<file path="src/rtl/tcpc_pkg.sv">
// Shared TCPC protocol-layer definitions: transmit state encodings,
// USB PD CRC-32 constants and the byte-wise reflected CRC update.
package tcpc_pkg;

  localparam int unsigned PD_MAX_BYTES = 30;

  localparam logic [31:0] PD_CRC_POLY = 32'h04C11DB7;
  localparam logic [31:0] PD_CRC_INIT = 32'hFFFFFFFF;

  // One-hot transmit byte engine states
  localparam logic [5:0] ST_IDLE     = 6'b000001;
  localparam logic [5:0] ST_FETCH    = 6'b000010;
  localparam logic [5:0] ST_LATCH    = 6'b000100;
  localparam logic [5:0] ST_SEND     = 6'b001000;
  localparam logic [5:0] ST_CRC_SEND = 6'b010000;
  localparam logic [5:0] ST_DONE     = 6'b100000;

  function automatic logic [31:0] bitrev32(input logic [31:0] v);
    logic [31:0] r;
    r = '0;
    for (int unsigned i = 0; i < 32; i++) r[i] = v[31 - i];
    return r;
  endfunction

  // Reflected polynomial: the LSB-first update shifts right
  localparam logic [31:0] PD_CRC_POLY_REFL = bitrev32(PD_CRC_POLY);

  // One byte of reflected CRC-32, data consumed LSB first
  function automatic logic [31:0] crc32_byte(input logic [31:0] crc,
                                             input logic [7:0]  data);
    logic [31:0] c;
    c = crc ^ {24'h000000, data};
    for (int unsigned i = 0; i < 8; i++)
      c = c[0] ? ((c >> 1) ^ PD_CRC_POLY_REFL) : (c >> 1);
    return c;
  endfunction

endpackage

</file>
<file path="src/rtl/pd_crc32.sv">
// Running USB PD CRC-32 register; init reloads the seed, en folds in a byte.
module pd_crc32
  import tcpc_pkg::*;
(
  input  logic        clk,
  input  logic        reset,
  input  logic        init,
  input  logic        en,
  input  logic [7:0]  data,
  output logic [31:0] crc
);

  // CRC accumulator: seed on reset/init, update one byte per enable
  always_ff @(posedge clk) begin
    if (reset || init) crc <= PD_CRC_INIT;
    else if (en)       crc <= crc32_byte(crc, data);
  end

endmodule

</file>
<file path="src/rtl/tx_msg_builder.sv">
// Transmit byte engine: reads header+data bytes from the TX buffer, streams
// them to the PHY over valid/ready, then appends the inverted CRC-32 LSB first.
module tx_msg_builder
  import tcpc_pkg::*;
#(
  parameter int unsigned MAX_BYTES = PD_MAX_BYTES,
  parameter int unsigned ADDR_W    = 5
) (
  input  logic              clk,
  input  logic              reset,
  input  logic              pass_bytes,
  input  logic              tx_abort,
  input  logic [7:0]        byte_count,
  output logic              buf_rd_en,
  output logic [ADDR_W-1:0] buf_rd_addr,
  input  logic [7:0]        buf_rd_data,
  output logic [7:0]        phy_data,
  output logic              phy_valid,
  input  logic              phy_ready,
  output logic              phy_sop,
  output logic              phy_eop,
  output logic              message_sent_to_phy,
  output logic              length_error,
  output logic              busy
);

  logic [5:0]        state;
  logic              pass_prev;
  logic [7:0]        count;
  logic [ADDR_W-1:0] idx;
  logic [1:0]        crc_idx;
  logic [7:0]        data_reg;
  logic [31:0]       crc;
  logic [31:0]       crc_tx;

  logic start;
  logic in_range;
  logic last_byte;
  logic accept;

  assign start     = (state == ST_IDLE) && pass_bytes && !pass_prev;
  assign in_range  = (byte_count >= 8'd2) && (32'(byte_count) <= MAX_BYTES);
  assign last_byte = (8'(idx) + 8'd1) == count;
  assign accept    = phy_valid && phy_ready;
  assign crc_tx    = ~crc;

  pd_crc32 u_crc (
    .clk   (clk),
    .reset (reset),
    .init  (start && in_range),
    .en    (state == ST_LATCH),
    .data  (buf_rd_data),
    .crc   (crc)
  );

  // Edge detect on pass_bytes and the main sequencing FSM
  always_ff @(posedge clk) begin
    if (reset) begin
      state        <= ST_IDLE;
      pass_prev    <= 1'b0;
      count        <= '0;
      idx          <= '0;
      crc_idx      <= '0;
      data_reg     <= '0;
      length_error <= 1'b0;
    end else begin
      pass_prev    <= pass_bytes;
      length_error <= 1'b0;
      if ((state != ST_IDLE) && tx_abort) begin
        state <= ST_IDLE;
      end else begin
        case (state)
          ST_IDLE: begin
            if (start) begin
              if (in_range) begin
                count   <= byte_count;
                idx     <= '0;
                crc_idx <= '0;
                state   <= ST_FETCH;
              end else begin
                length_error <= 1'b1;
              end
            end
          end
          ST_FETCH: state <= ST_LATCH;
          ST_LATCH: begin
            data_reg <= buf_rd_data;
            state    <= ST_SEND;
          end
          ST_SEND: begin
            if (accept) begin
              idx   <= idx + ADDR_W'(1);
              state <= last_byte ? ST_CRC_SEND : ST_FETCH;
            end
          end
          ST_CRC_SEND: begin
            if (accept) begin
              crc_idx <= crc_idx + 2'd1;
              if (crc_idx == 2'd3) state <= ST_DONE;
            end
          end
          ST_DONE: state <= ST_IDLE;
          default: state <= ST_IDLE;
        endcase
      end
    end
  end

  // State-decoded handshake and buffer strobes
  always_comb begin
    buf_rd_en           = (state == ST_FETCH);
    buf_rd_addr         = (state == ST_FETCH) ? idx : '0;
    phy_valid           = (state == ST_SEND) || (state == ST_CRC_SEND);
    phy_sop             = (state == ST_SEND) && (idx == '0);
    phy_eop             = (state == ST_CRC_SEND) && (crc_idx == 2'd3);
    message_sent_to_phy = (state == ST_DONE);
    busy                = (state != ST_IDLE);
  end

  // Outgoing byte: buffered data, or the inverted CRC least-significant byte first
  always_comb begin
    phy_data = '0;
    if (state == ST_SEND) begin
      phy_data = data_reg;
    end else if (state == ST_CRC_SEND) begin
      case (crc_idx)
        2'd0:    phy_data = crc_tx[7:0];
        2'd1:    phy_data = crc_tx[15:8];
        2'd2:    phy_data = crc_tx[23:16];
        default: phy_data = crc_tx[31:24];
      endcase
    end
  end

endmodule

</file>
<file path="config.mk">
export PLATFORM = ihp-sg13g2
export DESIGN_NAME = tx_msg_builder
export DESIGN_NICKNAME = d
export VERILOG_FILES = /design/src/rtl/tcpc_pkg.sv /design/src/rtl/pd_crc32.sv /design/src/rtl/tx_msg_builder.sv
export SDC_FILE = /design/constraint.sdc
export NUM_CORES = 1
export LEC_CHECK = 0
export ABC_CLOCK_PERIOD_IN_PS = 1700
export BUFFER_PORTS_ARGS = -buffer_cell sg13g2_buf_2
export CAP_MARGIN = 0
export CORE_MARGIN = 25
export CORE_UTILIZATION = 60
export CTS_BUF_LIST = sg13g2_buf_16
export DETAILED_ROUTE_END_ITERATION = 10
export GPL_ROUTABILITY_DRIVEN = 0
export PLACE_DENSITY = 0.86
export SLEW_MARGIN = 20
export SYNTH_ARGS = -nofsm -noshare
export SYNTH_HDL_FRONTEND = slang
export SYNTH_SLANG_ARGS = --single-unit
</file>
<file path="constraint.sdc">
create_clock -name clk -period 1.7 [get_ports clk]
set_input_delay 0.085 -clock clk [delete_from_list [all_inputs] [get_ports clk]]
set_output_delay 0.085 -clock clk [all_outputs]
set_load 0.01 [all_outputs]
</file>
Word-level counts from Yosys, hierarchy flattened
Index checks and enable logic that the tools add are counted.

operators by class
  reduce and logical (&&, ||, !) cells = 22
  add/sub/neg operators = 3
  bitwise operators = 13
  mux-type cells = 28
  equality and inequality tests = 16
  $lt $le $gt $ge = 2

operator list
  kind                 number
  $mux 32              8
  $not 13->14          8
  $not 32->32          1
  $xor 32x8->32        1
  $mux 6               5
  $pmux 6 s5           1
  $mux 5               5
  $pmux 8 s3           1
  $mux 8               2
  $reduce_and 5->1     3
  $ne 2x2->1 const B   5
  $pmux 5 s2           1
  $eq 6x8->1           1
  $ge 8x2->1 const B   1
  $le 8x5->1 const B   1
  $logic_and 1x1->1    8
  $add 5x1->6 const B  1
  $eq 6x1->1 const B   1
  $eq 6x2->1 const B   1
  $eq 6x3->1 const B   1
  $eq 6x4->1 const B   1
  $eq 6x5->1 const B   1
  $eq 6x6->1 const B   1
  $mux 2               3
  17 further kinds     22

word-level totals
  flip-flop bits (word level) = 63
  bits of input ports = 21
  logic and storage cells = 92
  output and inout port bits = 20

Depth between registers and ports, before layout
Gate-level depths: netlist of the first run.

  word-level depth = 17
  depth in mapped cells = 8
  depth with buffers taken out = 6

By module
From an unflattened synthesis of the first run, not the netlist that was laid out.

unflattened totals
  cells, all modules = 452
  area total of the unflattened synthesis = 7261.1 um2

modules (own cells, without submodules)
  module          area an instance (um2)  instances  cells an instance  seq. area each (um2)
  tx_msg_builder  3706.8                  1          238                1518.7
  pd_crc32        3554.3                  1          214                1567.6

Worst setup path before layout of the first run
No wires, ideal clock.

  path type = register to register
  start point = reg u_crc.crc[0]
  end point = reg u_crc.crc[19]
  clock period less this slack = 1528 ps
  required time = 1583 ps
  cell stages (with the launch flop) = 7
  arrival = 1411 ps
  setup time = 117 ps
  path slack = 172 ps
  buffers on the path = 0
  cell sequence = dfrbpq_1 xnor2_1 xnor2_1 xor2_1 xor2_1 xnor2_1 a21o_1

between the ends
  cells in the longest elaborated chain, start to end = 14

RTL lines
  item                       line            text
  from (decl)                pd_crc32.sv:10  output logic [31:0] crc
  from (signal assigned)     pd_crc32.sv:16  else if (en) crc <= crc32_byte(crc, data);
  $xor 32x8->32 (*)          tcpc_pkg.sv:32  c = crc ^ {24'h000000, data};
  $mux 32 (*) (2 in series)  tcpc_pkg.sv:34  c = c[0] ? ((c >> 1) ^ PD_CRC_POLY_REFL) : (c >> 1);
  $not 13->14 (no line)      n/a
  $mux 32 (*)                tcpc_pkg.sv:34
  $not 13->14 (no line)      n/a
  $mux 32 (*) (2 in series)  tcpc_pkg.sv:34
  $not 13->14 (no line)      n/a
  $mux 32 (*)                tcpc_pkg.sv:34
  $not 13->14 (no line)      n/a
  $mux 32 (*)                tcpc_pkg.sv:34
  $not 13->14 (no line)      n/a
  $mux 32 (*)                tcpc_pkg.sv:34

Every way passes the cells marked *; elsewhere a longest branch is shown, timed or not.
A chain may end at the register's enable or synchronous reset.

Worst setup path in the final report of the first run
  start point = reg u_crc.crc[2]
  end point = reg u_crc.crc[14]

between the ends
  cells in the longest elaborated chain, start to end = 10

RTL lines
  item                       line
  $xor 32x8->32 (*)          tcpc_pkg.sv:32
  $mux 32 (*) (6 in series)  tcpc_pkg.sv:34
  $not 13->14 (no line)      n/a
  $mux 32 (*) (2 in series)  tcpc_pkg.sv:34

Marks and branches as above.

==> results of run 1 <==
-- worst max-delay path, stage by stage (launching register included) --
cell and delay, ps:
dfrbpq_1 210, xnor2_1 380, xnor2_1 350, xor2_1 230
xnor2_1 130, a21oi_1 80, nand2b_1 90
-- final cells by class --
class                   instances  area share, %
tie cells                      63           5.18
inverters                      13          0.802
repair buffers                 82           7.69
multi-input cells             351           42.5
flip-flops and latches         63           35.0
clock inverters                 1         0.0617
clock buffers                  17           8.74
-- where the power goes --
group	internal, mW	switching (mW)
logic	0.162	0.248
clock network	1.44	0.523
registers	1.93	0.0172
total	3.54	0.789
-- synth_stat cells (all sizes together) --
cell type and n:
dfrbpq 63, a22oi 6, mux4 8, buf 36, nor4 8, nor2 10
tiehi 1, xor2 8, o21ai 22, or3 1, and2 13, mux2 1
or2 3, a221oi 5, nand3b 1, nor2b 5, nand2b 4, and4 2
a21oi 27, nand4 3, nand2 101, inv 13, nor3 11, nand3 37
or4 2, xnor2 65, a21o 2, and3 6
-- path summary, 6_finish.rpt --
| path | from | end | slack (ps) | depth (start not counted) |
|---|---|---|---|---|
| max | u_crc.crc[2] | u_crc.crc[14] | 110 | 6 |
| min | byte_count[0] | count[0] | 60 | 3 |
| max reg2reg | u_crc.crc[2] | u_crc.crc[14] | 110 | 6 |
| min reg2reg | count[6] | count[6] | 270 | 1 |
-- routing by layer --
layer	track usage, %	vias up
Metal1	-	1810
Metal2	21.6	1615
Metal3	11.4	163
Metal4	0.157	0
Metal5	0	-
-- cells by family (layout without fill, tap and decap cells) --
group	count (synthesis)	count (layout)	synth area share [%]
AOI/OAI and AO/OA	62	62	8.48
xor gates and xnor gates	73	73	14.8
buffers and inverters	49	113	4.63
DFF	63	63	43.1
muxes	9	9	4.53
other	1	63	0.101
and+or+nand+nor	207	207	24.4
-- through the flow --
step,cells,TNS [ps],util [%]
finish,590,0,76.8
global route,590,-55.3,76.8
global placement,572,0,70.0
floorplan,526,0,-
CTS,590,0,76.7
detailed placement,572,0,70.0
==> summary.md, run 1 <==
| Metric | Value |
|---|---|
| Clock Latency Late Sink | `210 ps` |
| # Taps | `0` |
| Metal3 wire length | `5930 um` |
| DRT Metal2 WL | `8050 um` |
| CP Launch Type | `register` |
| Initial Utilization | `62.4%` |
| Post-cts resize count | `0` |
| YS warnings | `1` |
| Layout area overhead | `23.1%` |
| Final Max Slew Viols | `0` |
| Post-synthesis sequential area ratio | `43.1%` |
| CORE AREA | `11500 um2` |
| CTS sink count | `63` |
| Clk slew on worst S/H paths | `20 ps` |
| Area of the multi-input gates | `3750 um2` |
| Tightest Hold Check Type | `in2reg` |
| Synthesized area per cell | `15.4 um2` |
| Via count | `3588` |
| Peak VDD IR | `5.52 mV` |
| Largest net degree at the start of global routing | `17` |
| Vias/cell | `6.08` |
| Die Y | `159 um` |
| Synth Cell Area | `7170 um2` |
| CTS Buf Count | `17` |
| CTS tree | `built` |
| Flops & latches, synth | `63` |
| Failing checks | `max-fanout violations` |
| P_leak | `232 nW` |
| Metal4 routed WL | `771 um` |
| Pwr per Cell Area | `490 nW/um2` |
| Drt drc | `0` |
| Most common cell after layout, fill and taps aside | `nand2_1` |
| Yosys cell types | `28` |
| Yosys top cell area share | `43.1%` |
| Placed Area | `8030 um2` |
| Vias in the first global route | `3529` |
| Clk_skew | `3.09 ps` |
| Filler instances | `474` |
| Die ar. | `25400 um2` |
| Mapped Cells | `464` |
| Tot Pwr | `4.32 mW` |
| Dpl hpwl | `11300 um` |
| Commonest non-fill, non-tap cells in the layout | `101 x nand2_1, 65 x xnor2_1, 63 x dfrbpq_1, 63 x tiehi, 46 x buf_2` |
| Total track usage | `7.99%` |
| CP required | `1790 ps` |
| Slew headroom | `81.9%` |
| Unrepaired setup endpoints after global routing | `yes` |
| I/O Buffers | `40` |
| Max-Cap Viols | `0` |
| Share of cells above drive strength 1 | `11.0%` |
| First-pass GRT wire length | `23200 um` |
| Place WS | `94.7 ps` |
| Final ANT Viol Nets | `0` |
| Data arrival time of the critical path | `1680 ps` |
| Sequential Area | `3090 um2` |
| IO Pins | `41` |
| Synth area leaders | `dfrbpq_1 43%, xnor2_1 13%, nand2_1 10%, nand3_1 4.7%, mux4_1 4.3%` |
| Worst Setup End Kind | `register` |
| Hold buffers post-CTS | `0` |
| Wirelength, routed | `14800 um` |
| Final-report hold violation count | `0` |
| Final instance area | `8820 um2` |
| Clk buf depth | `2` |
| GR Overflow Total | `0` |
| Rows | `28` |
| Postcts setup bufs | `0` |
| WL per Instance | `25.0 um` |
| Final setup margin | `107 ps` |
| Iter 0 DRT Violations | `418` |
| Setup violators final | `0` |
| Critical setup path kind | `reg2reg` |
| Worst Hold Slack | `60.3 ps` |
| H-tree depth | `4` |
| Min cycle time layout | `1590 ps` |
| Top Layer Used | `Metal4` |
| Yosys top cell by area | `dfrbpq_1` |
| ANT cells | `0` |
| Critical path peak fanout | `6` |
| Pre-Repair DR Iteration Count | `5` |
| Max frequency | `628 MHz` |
| Status | `finished with violations` |
| CTS Root Cell | `buf_16` |
| Max FFs per register | `32` |
| Nets@finish | `612` |
| Initial antenna violation count | `0` |
| Max-fanout violation count | `1` |
| Final clock period utilization by the worst path | `93.7%` |
| DIE WIDTH | `159 um` |
| Slew @ Worst Pin | `453 ps` |
No activity file was read; power rests on OpenSTA's default activity.
==> run 2: changes to the inputs <==
==> constraint.sdc (replaced) <==
create_clock -name clk -period 1.7 [get_ports clk]
set_input_delay 0.085 -clock clk [delete_from_list [all_inputs] [get_ports clk]]
set_output_delay 0.085 -clock clk [all_outputs]
set_load 0.1 [all_outputs]
==> run 2 against run 1 <==
The flow still finishes with violations (max-fanout violations). Largest power group unchanged. Critical path depth did not move. Hold slack got worse by 26 ps. Die area unchanged. Count of clock-buffer cells in the layout stayed put. First-iteration DRC count decreased by 28%.
==> summary.md, run 2 (same netlist as run 1, synthesis figures left out) <==
| Metric | Value |
|---|---|
| Status | `finished with violations` |
| Failing checks | `max-fanout violations` |
| GR Overflow Total | `0` |
| P_leak | `225 nW` |
| Final clock period utilization by the worst path | `94.9%` |
| CTS Root Cell | `buf_16` |
| Clock Latency Late Sink | `210 ps` |
| WL per Instance | `25.1 um` |
| # Taps | `0` |
| Worst Hold Depth | `2` |
| Most frequent CP cell | `buf_1` |
| Clk buf depth | `2` |
| CP Launch Type | `register` |
| I/O Buffers | `40` |
| Tightest Hold Check Type | `in2reg` |
| WP depth | `6` |
| Layout area overhead | `23.3%` |
| FF-to-FF Start | `state[2]` |
| Die Y | `159 um` |
| CTS tree | `built` |
| Most common cell after layout, fill and taps aside | `nand2_1` |
| Share of cells above drive strength 1 | `11.5%` |
| Clk_skew | `5.65 ps` |
| Total track usage | `8.04%` |
| Max frequency | `620 MHz` |
| First-pass GRT wire length | `23500 um` |
| Worst path buffer plus inverter count | `3` |
| Worst Setup End Kind | `output pin` |
| Nets@finish | `612` |
| Filler instances | `500` |
| ANT cells | `0` |
| Final ANT Viol Nets | `0` |
| Critical path peak fanout | `8` |
| Postcts setup bufs | `0` |
| Dpl hpwl | `11500 um` |
| DRT Metal2 WL | `8170 um` |
| Wirelength, routed | `14800 um` |
| Setup violators final | `0` |
| Initial antenna violation count | `0` |
| CTS Buf Count | `17` |
| Final Util | `77.0%` |
| Critical setup path kind | `reg2out` |
| Crit-path cells | `nor4_2 -> nand3_1 -> buf_1 -> buf_1 -> o21ai_1 -> buf_2` |
| Die ar. | `25400 um2` |
| Metal4 routed WL | `1050 um` |
| Clk slew on worst S/H paths | `20 ps` |
| Slew headroom | `85.9%` |
| Metal3 wire length | `5580 um` |
| Unrepaired setup endpoints after global routing | `no` |
| CP required | `1620 ps` |
| Pwr per Cell Area | `497 nW/um2` |
| Max-Cap Viols | `0` |
| Setup TNS | `0 ps` |
| Final-report hold violation count | `0` |
| CP max-delay cell | `nor4_2` |
| Worst path max stage delay | `250 ps` |
| Hold path start | `reset` |
| Rows | `28` |
| IO Pins | `41` |
| Max-fanout violation count | `1` |
| Top cell family by delay on the critical path | `buffers and inverters` |
| Pre-Repair DR Iteration Count | `4` |
| Slew @ Worst Pin | `353 ps` |
| Peak VDD IR | `7.62 mV` |
| R2R Path End | `u_crc.crc[17]` |
| Max FFs per register | `32` |
| DIE WIDTH | `159 um` |
| Largest net degree at the start of global routing | `17` |
| Vias in the first global route | `3548` |
| Internal reg-to-reg setup slack | `130 ps` |
| CTS sink count | `63` |
| Vias/cell | `6.09` |
| Drt drc | `0` |
| Data arrival time of the critical path | `1530 ps` |
| Initial Utilization | `62.4%` |
| Final Max Slew Viols | `0` |
| CORE AREA | `11500 um2` |
| Commonest non-fill, non-tap cells in the layout | `100 x nand2_1, 65 x xnor2_1, 63 x dfrbpq_1, 63 x tiehi, 45 x buf_2` |
| H-tree depth | `4` |
| Tot Pwr | `4.40 mW` |
| Via count | `3593` |
| Iter 0 DRT Violations | `300` |
| Register-to-Register Path Depth | `7` |
| Min cycle time layout | `1610 ps` |
| Hold endpoint | `idx[3]` |
| Hold buffers post-CTS | `0` |
-- run 2: cell count changes in the layout (fill, tap and decap cells not counted) --
| cell | previous run | this run |
|---|---|---|
| buf_1 | 36 | 35 |
| and2_2 | 0 | 1 |
| and2_1 | 13 | 12 |
| nand2_1 | 101 | 100 |
| nand2_2 | 0 | 1 |
| buf_2 | 46 | 45 |
| buf_4 | 0 | 2 |
-- run 2: area by class of cell --
type	instances	area (um2)	share of cell area (%)
tie cells	63	457	5.17
inverters	13	70.8	0.801
flip-flops and latches	63	3090	34.9
multi-input cells	351	3760	42.5
clock buffers	17	771	8.73
repair buffers	82	691	7.82
clock inverters	1	5.44	0.0616
-- run 2: layer usage --
| layer | share of wire (%) | track usage, % | up-vias |
|---|---|---|---|
| Metal5 | 0 | 0 | - |
| Metal4 | 7.1 | 0.560 | 0 |
| Metal3 | 38 | 10.4 | 162 |
| Metal2 | 55 | 22.7 | 1622 |
| Metal1 | - | - | 1809 |
-- run 2: metrics by stage --
stage,std cells,cell area (um2),setup slack [ps],hold WS [ps]
2_1_floorplan,526,7630,4.20,185
3_3_place_gp,572,8050,265,249
3_5_place_dp,572,8050,238,248
4_1_cts,590,8830,75.1,24.7
5_1_grt,590,8840,8.68,26.6
6_report,590,8840,87.3,34.6
-- run 2: worst reg2reg max path: stages (launching register included) --
cell,delay (ps)
dfrbpq_1,220
or4_1,240
nor4_1,280
and3_1,240
nor2_1,160
buf_4,140
buf_2,110
nand3_1,50
-- run 2: power by group --
group          total (mW)  switching (mW)  internal [mW]
sequential           1.95          0.0179           1.93
clock                1.96           0.524           1.44
combinational       0.479           0.319          0.161
total                4.40           0.860           3.53
-- run 2: how the worst max path moves through the flow --
| stage | end | from | slack, ps |
|---|---|---|---|
| after floorplan | phy_sop | state[4] | 4 |
| after global placement | u_crc.crc[20] | u_crc.crc[3] | 270 |
| after detailed placement | u_crc.crc[20] | u_crc.crc[3] | 240 |
| after CTS | phy_data[4] | state[2] | 80 |
| after global routing | phy_data[6] | state[2] | 9 |
| final | phy_data[6] | state[2] | 90 |
-- run 2: timing repair --
item,in CTS,in global routing
gates resized for setup,0,2
endpoints found under the hold margin,0,0
endpoints found under the setup margin,0,4
==> run 3: changes to the inputs <==
Settings changed: GPL_TIMING_DRIVEN set to 0.
==> run 3 against run 2 <==
Final cell count increased by 2.7%. Worst setup slack improved by 43 ps. Via count increased by 7.0%. Total power up 0.90%. Critical path type unchanged. The run still ends with max-fanout violations unresolved.
==> summary.md, run 3 (same netlist as run 1, synthesis figures left out) <==
| Metric | Value |
|---|---|
| Status | `finished with violations` |
| Failing checks | `max-fanout violations` |
| Register-to-Register Path Depth | `6` |
| Top cell family by delay on the critical path | `buffers and inverters` |
| I/O Buffers | `38` |
| Slew headroom | `82.9%` |
| Internal power | `3.55 mW` |
| Via count | `3845` |
| IO Pins | `41` |
| # placed instances | `583` |
| Sequential Power Share | `44.1%` |
| Critical path peak fanout | `8` |
| P_leak | `220 nW` |
| CTS Buf Count | `17` |
| ANT cells | `0` |
| Pwr per Cell Area | `488 nW/um2` |
| Share of cells above drive strength 1 | `12.0%` |
| H-tree depth | `4` |
| Vias/cell | `6.34` |
| Rows | `28` |
| Peak VDD IR | `5.77 mV` |
| Worst path max stage delay | `240 ps` |
| Most common cell after layout, fill and taps aside | `nand2_1` |
| Setup violators final | `0` |
| Clock power share | `44.4%` |
| Max FFs per register | `32` |
| Final instance area | `9080 um2` |
| Vias in the first global route | `3640` |
| Place WS | `-120 ps` |
| Clock Latency Late Sink | `210 ps` |
| CP required | `1620 ps` |
| Final ANT Viol Nets | `0` |
| Hold buffers post-CTS | `0` |
| R2R Path End | `u_crc.crc[27]` |
| Slew @ Worst Pin | `429 ps` |
| Internal reg-to-reg setup slack | `140 ps` |
| WL per Instance | `27.1 um` |
| CP max-delay cell | `dfrbpq_1` |
| CTS tree | `built` |
| Psw | `0.884 mW` |
| Hold endpoint | `pass_prev` |
| Setup TNS | `0 ps` |
| Tot Pwr | `4.43 mW` |
| # Taps | `0` |
| Final-report hold violation count | `0` |
| Final clock period utilization by the worst path | `92.4%` |
| Fin cells | `606` |
| Data arrival time of the critical path | `1490 ps` |
| Worst Setup End Kind | `output pin` |
| Commonest non-fill, non-tap cells in the layout | `100 x nand2_1, 65 x xnor2_1, 63 x dfrbpq_1, 63 x tiehi, 49 x buf_1` |
| Min cycle time layout | `1570 ps` |
| Largest net degree at the start of global routing | `17` |
| Max-Cap Viols | `0` |
| CTS sink count | `63` |
| FF-to-FF Start | `u_crc.crc[3]` |
| Layout area overhead | `26.7%` |
| Hold path start | `pass_bytes` |
| First-pass GRT wire length | `25500 um` |
| Clk_skew | `8.92 ps` |
| Worst path buffer plus inverter count | `4` |
| Max frequency | `637 MHz` |
| Pre-Repair DR Iteration Count | `5` |
| Critical setup path kind | `reg2out` |
| Final Max Slew Viols | `0` |
| DIE WIDTH | `159 um` |
| Final setup margin | `130 ps` |
| GR Overflow Total | `0` |
| Max-fanout violation count | `1` |
| CORE AREA | `11500 um2` |
| Final Util | `79.1%` |
| Iter 0 DRT Violations | `432` |
| Most frequent CP cell | `buf_1` |
| Dpl hpwl | `12400 um` |
| Placed Area | `8110 um2` |
| CTS Root Cell | `buf_16` |
| Tightest Hold Check Type | `in2reg` |
| Die Y | `159 um` |
| Nets@finish | `628` |
| Wirelength, routed | `16400 um` |
| Sw Share | `19.9%` |
| Power share of the combinational group | `11.5%` |
| Clk slew on worst S/H paths | `20 ps` |
| Die ar. | `25400 um2` |
| Drt drc | `0` |
| CP Launch Type | `register` |
| Crit-path cells | `nor4_2 -> buf_1 -> nand2_1 -> buf_1 -> buf_1 -> nor3_1 -> buf_2` |
| Worst Hold Slack | `65.8 ps` |
| Total track usage | `8.83%` |
| Initial antenna violation count | `0` |
| Initial Utilization | `62.4%` |
| Worst Hold Depth | `2` |
| Clk buf depth | `2` |
==> run 3: changes by cell type in the layout (fill, tap and decap cells not counted), moves of 3 or more <==
cell    delta
buf_1     +14
buf_2      -6
buf_8      +5
buf_4      +3
nor4_1     -3
nor4_2     +3
==> run 3: power by group through the flow <==
stage / clock network, mW / registers (mW) / logic [mW]
2_1_floorplan: 0 / 1.97 / 0.344
3_3_place_gp: 0 / 1.96 / 0.444
3_5_place_dp: 0 / 1.96 / 0.462
4_1_cts: 1.99 / 1.95 / 0.485
5_1_grt: 2.05 / 1.96 / 0.543
6_report: 1.97 / 1.95 / 0.510
==> run 3: area by class of cell <==
type | instances | area [um2]
Fill cell | 471 | 2400
Tie cell | 63 | 457
Multi-Input combinational cell | 351 | 3790
Sequential cell | 63 | 3090
Timing Repair Buffer | 65 | 659
Clock buffer | 17 | 771
Inverter | 13 | 70.8
Clock inverter | 1 | 5.44
Buffer | 33 | 241
==> run 3: routing by layer <==
metal   track usage (%)  share of wire, %  wire length, um  vias to the layer above
Metal1                -                 -                -                     1841
Metal2             24.2                52             8600                     1761
Metal3             11.7                38             6290                      235
Metal4            0.997               9.2             1510                        8
Metal5                0              0.24               40                        -
==> run 3: timing repair <==
action,CTS,global route
hold endpoints to repair,0,0
gates resized for setup,12,16
pin swaps,3,2
setup buffers,5,3
gates cloned,0,0
setup endpoints to repair,28,32
==> run 3: how the worst max path moves through the flow <==
| stage | from | cells past startpoint | slack, ps | to |
|---|---|---|---|---|
| 4_1_cts | state[4] | 8 | 1 | phy_data[1] |
| 2_1_floorplan | state[4] | 4 | 4 | phy_sop |
| 3_3_place_gp | u_crc.crc[0] | 6 | -70 | u_crc.crc[19] |
| 5_1_grt | u_crc.crc[6] | 7 | -3 | u_crc.crc[19] |
| 6_report | state[4] | 7 | 130 | phy_sop |
| 3_5_place_dp | u_crc.crc[0] | 6 | -120 | u_crc.crc[19] |
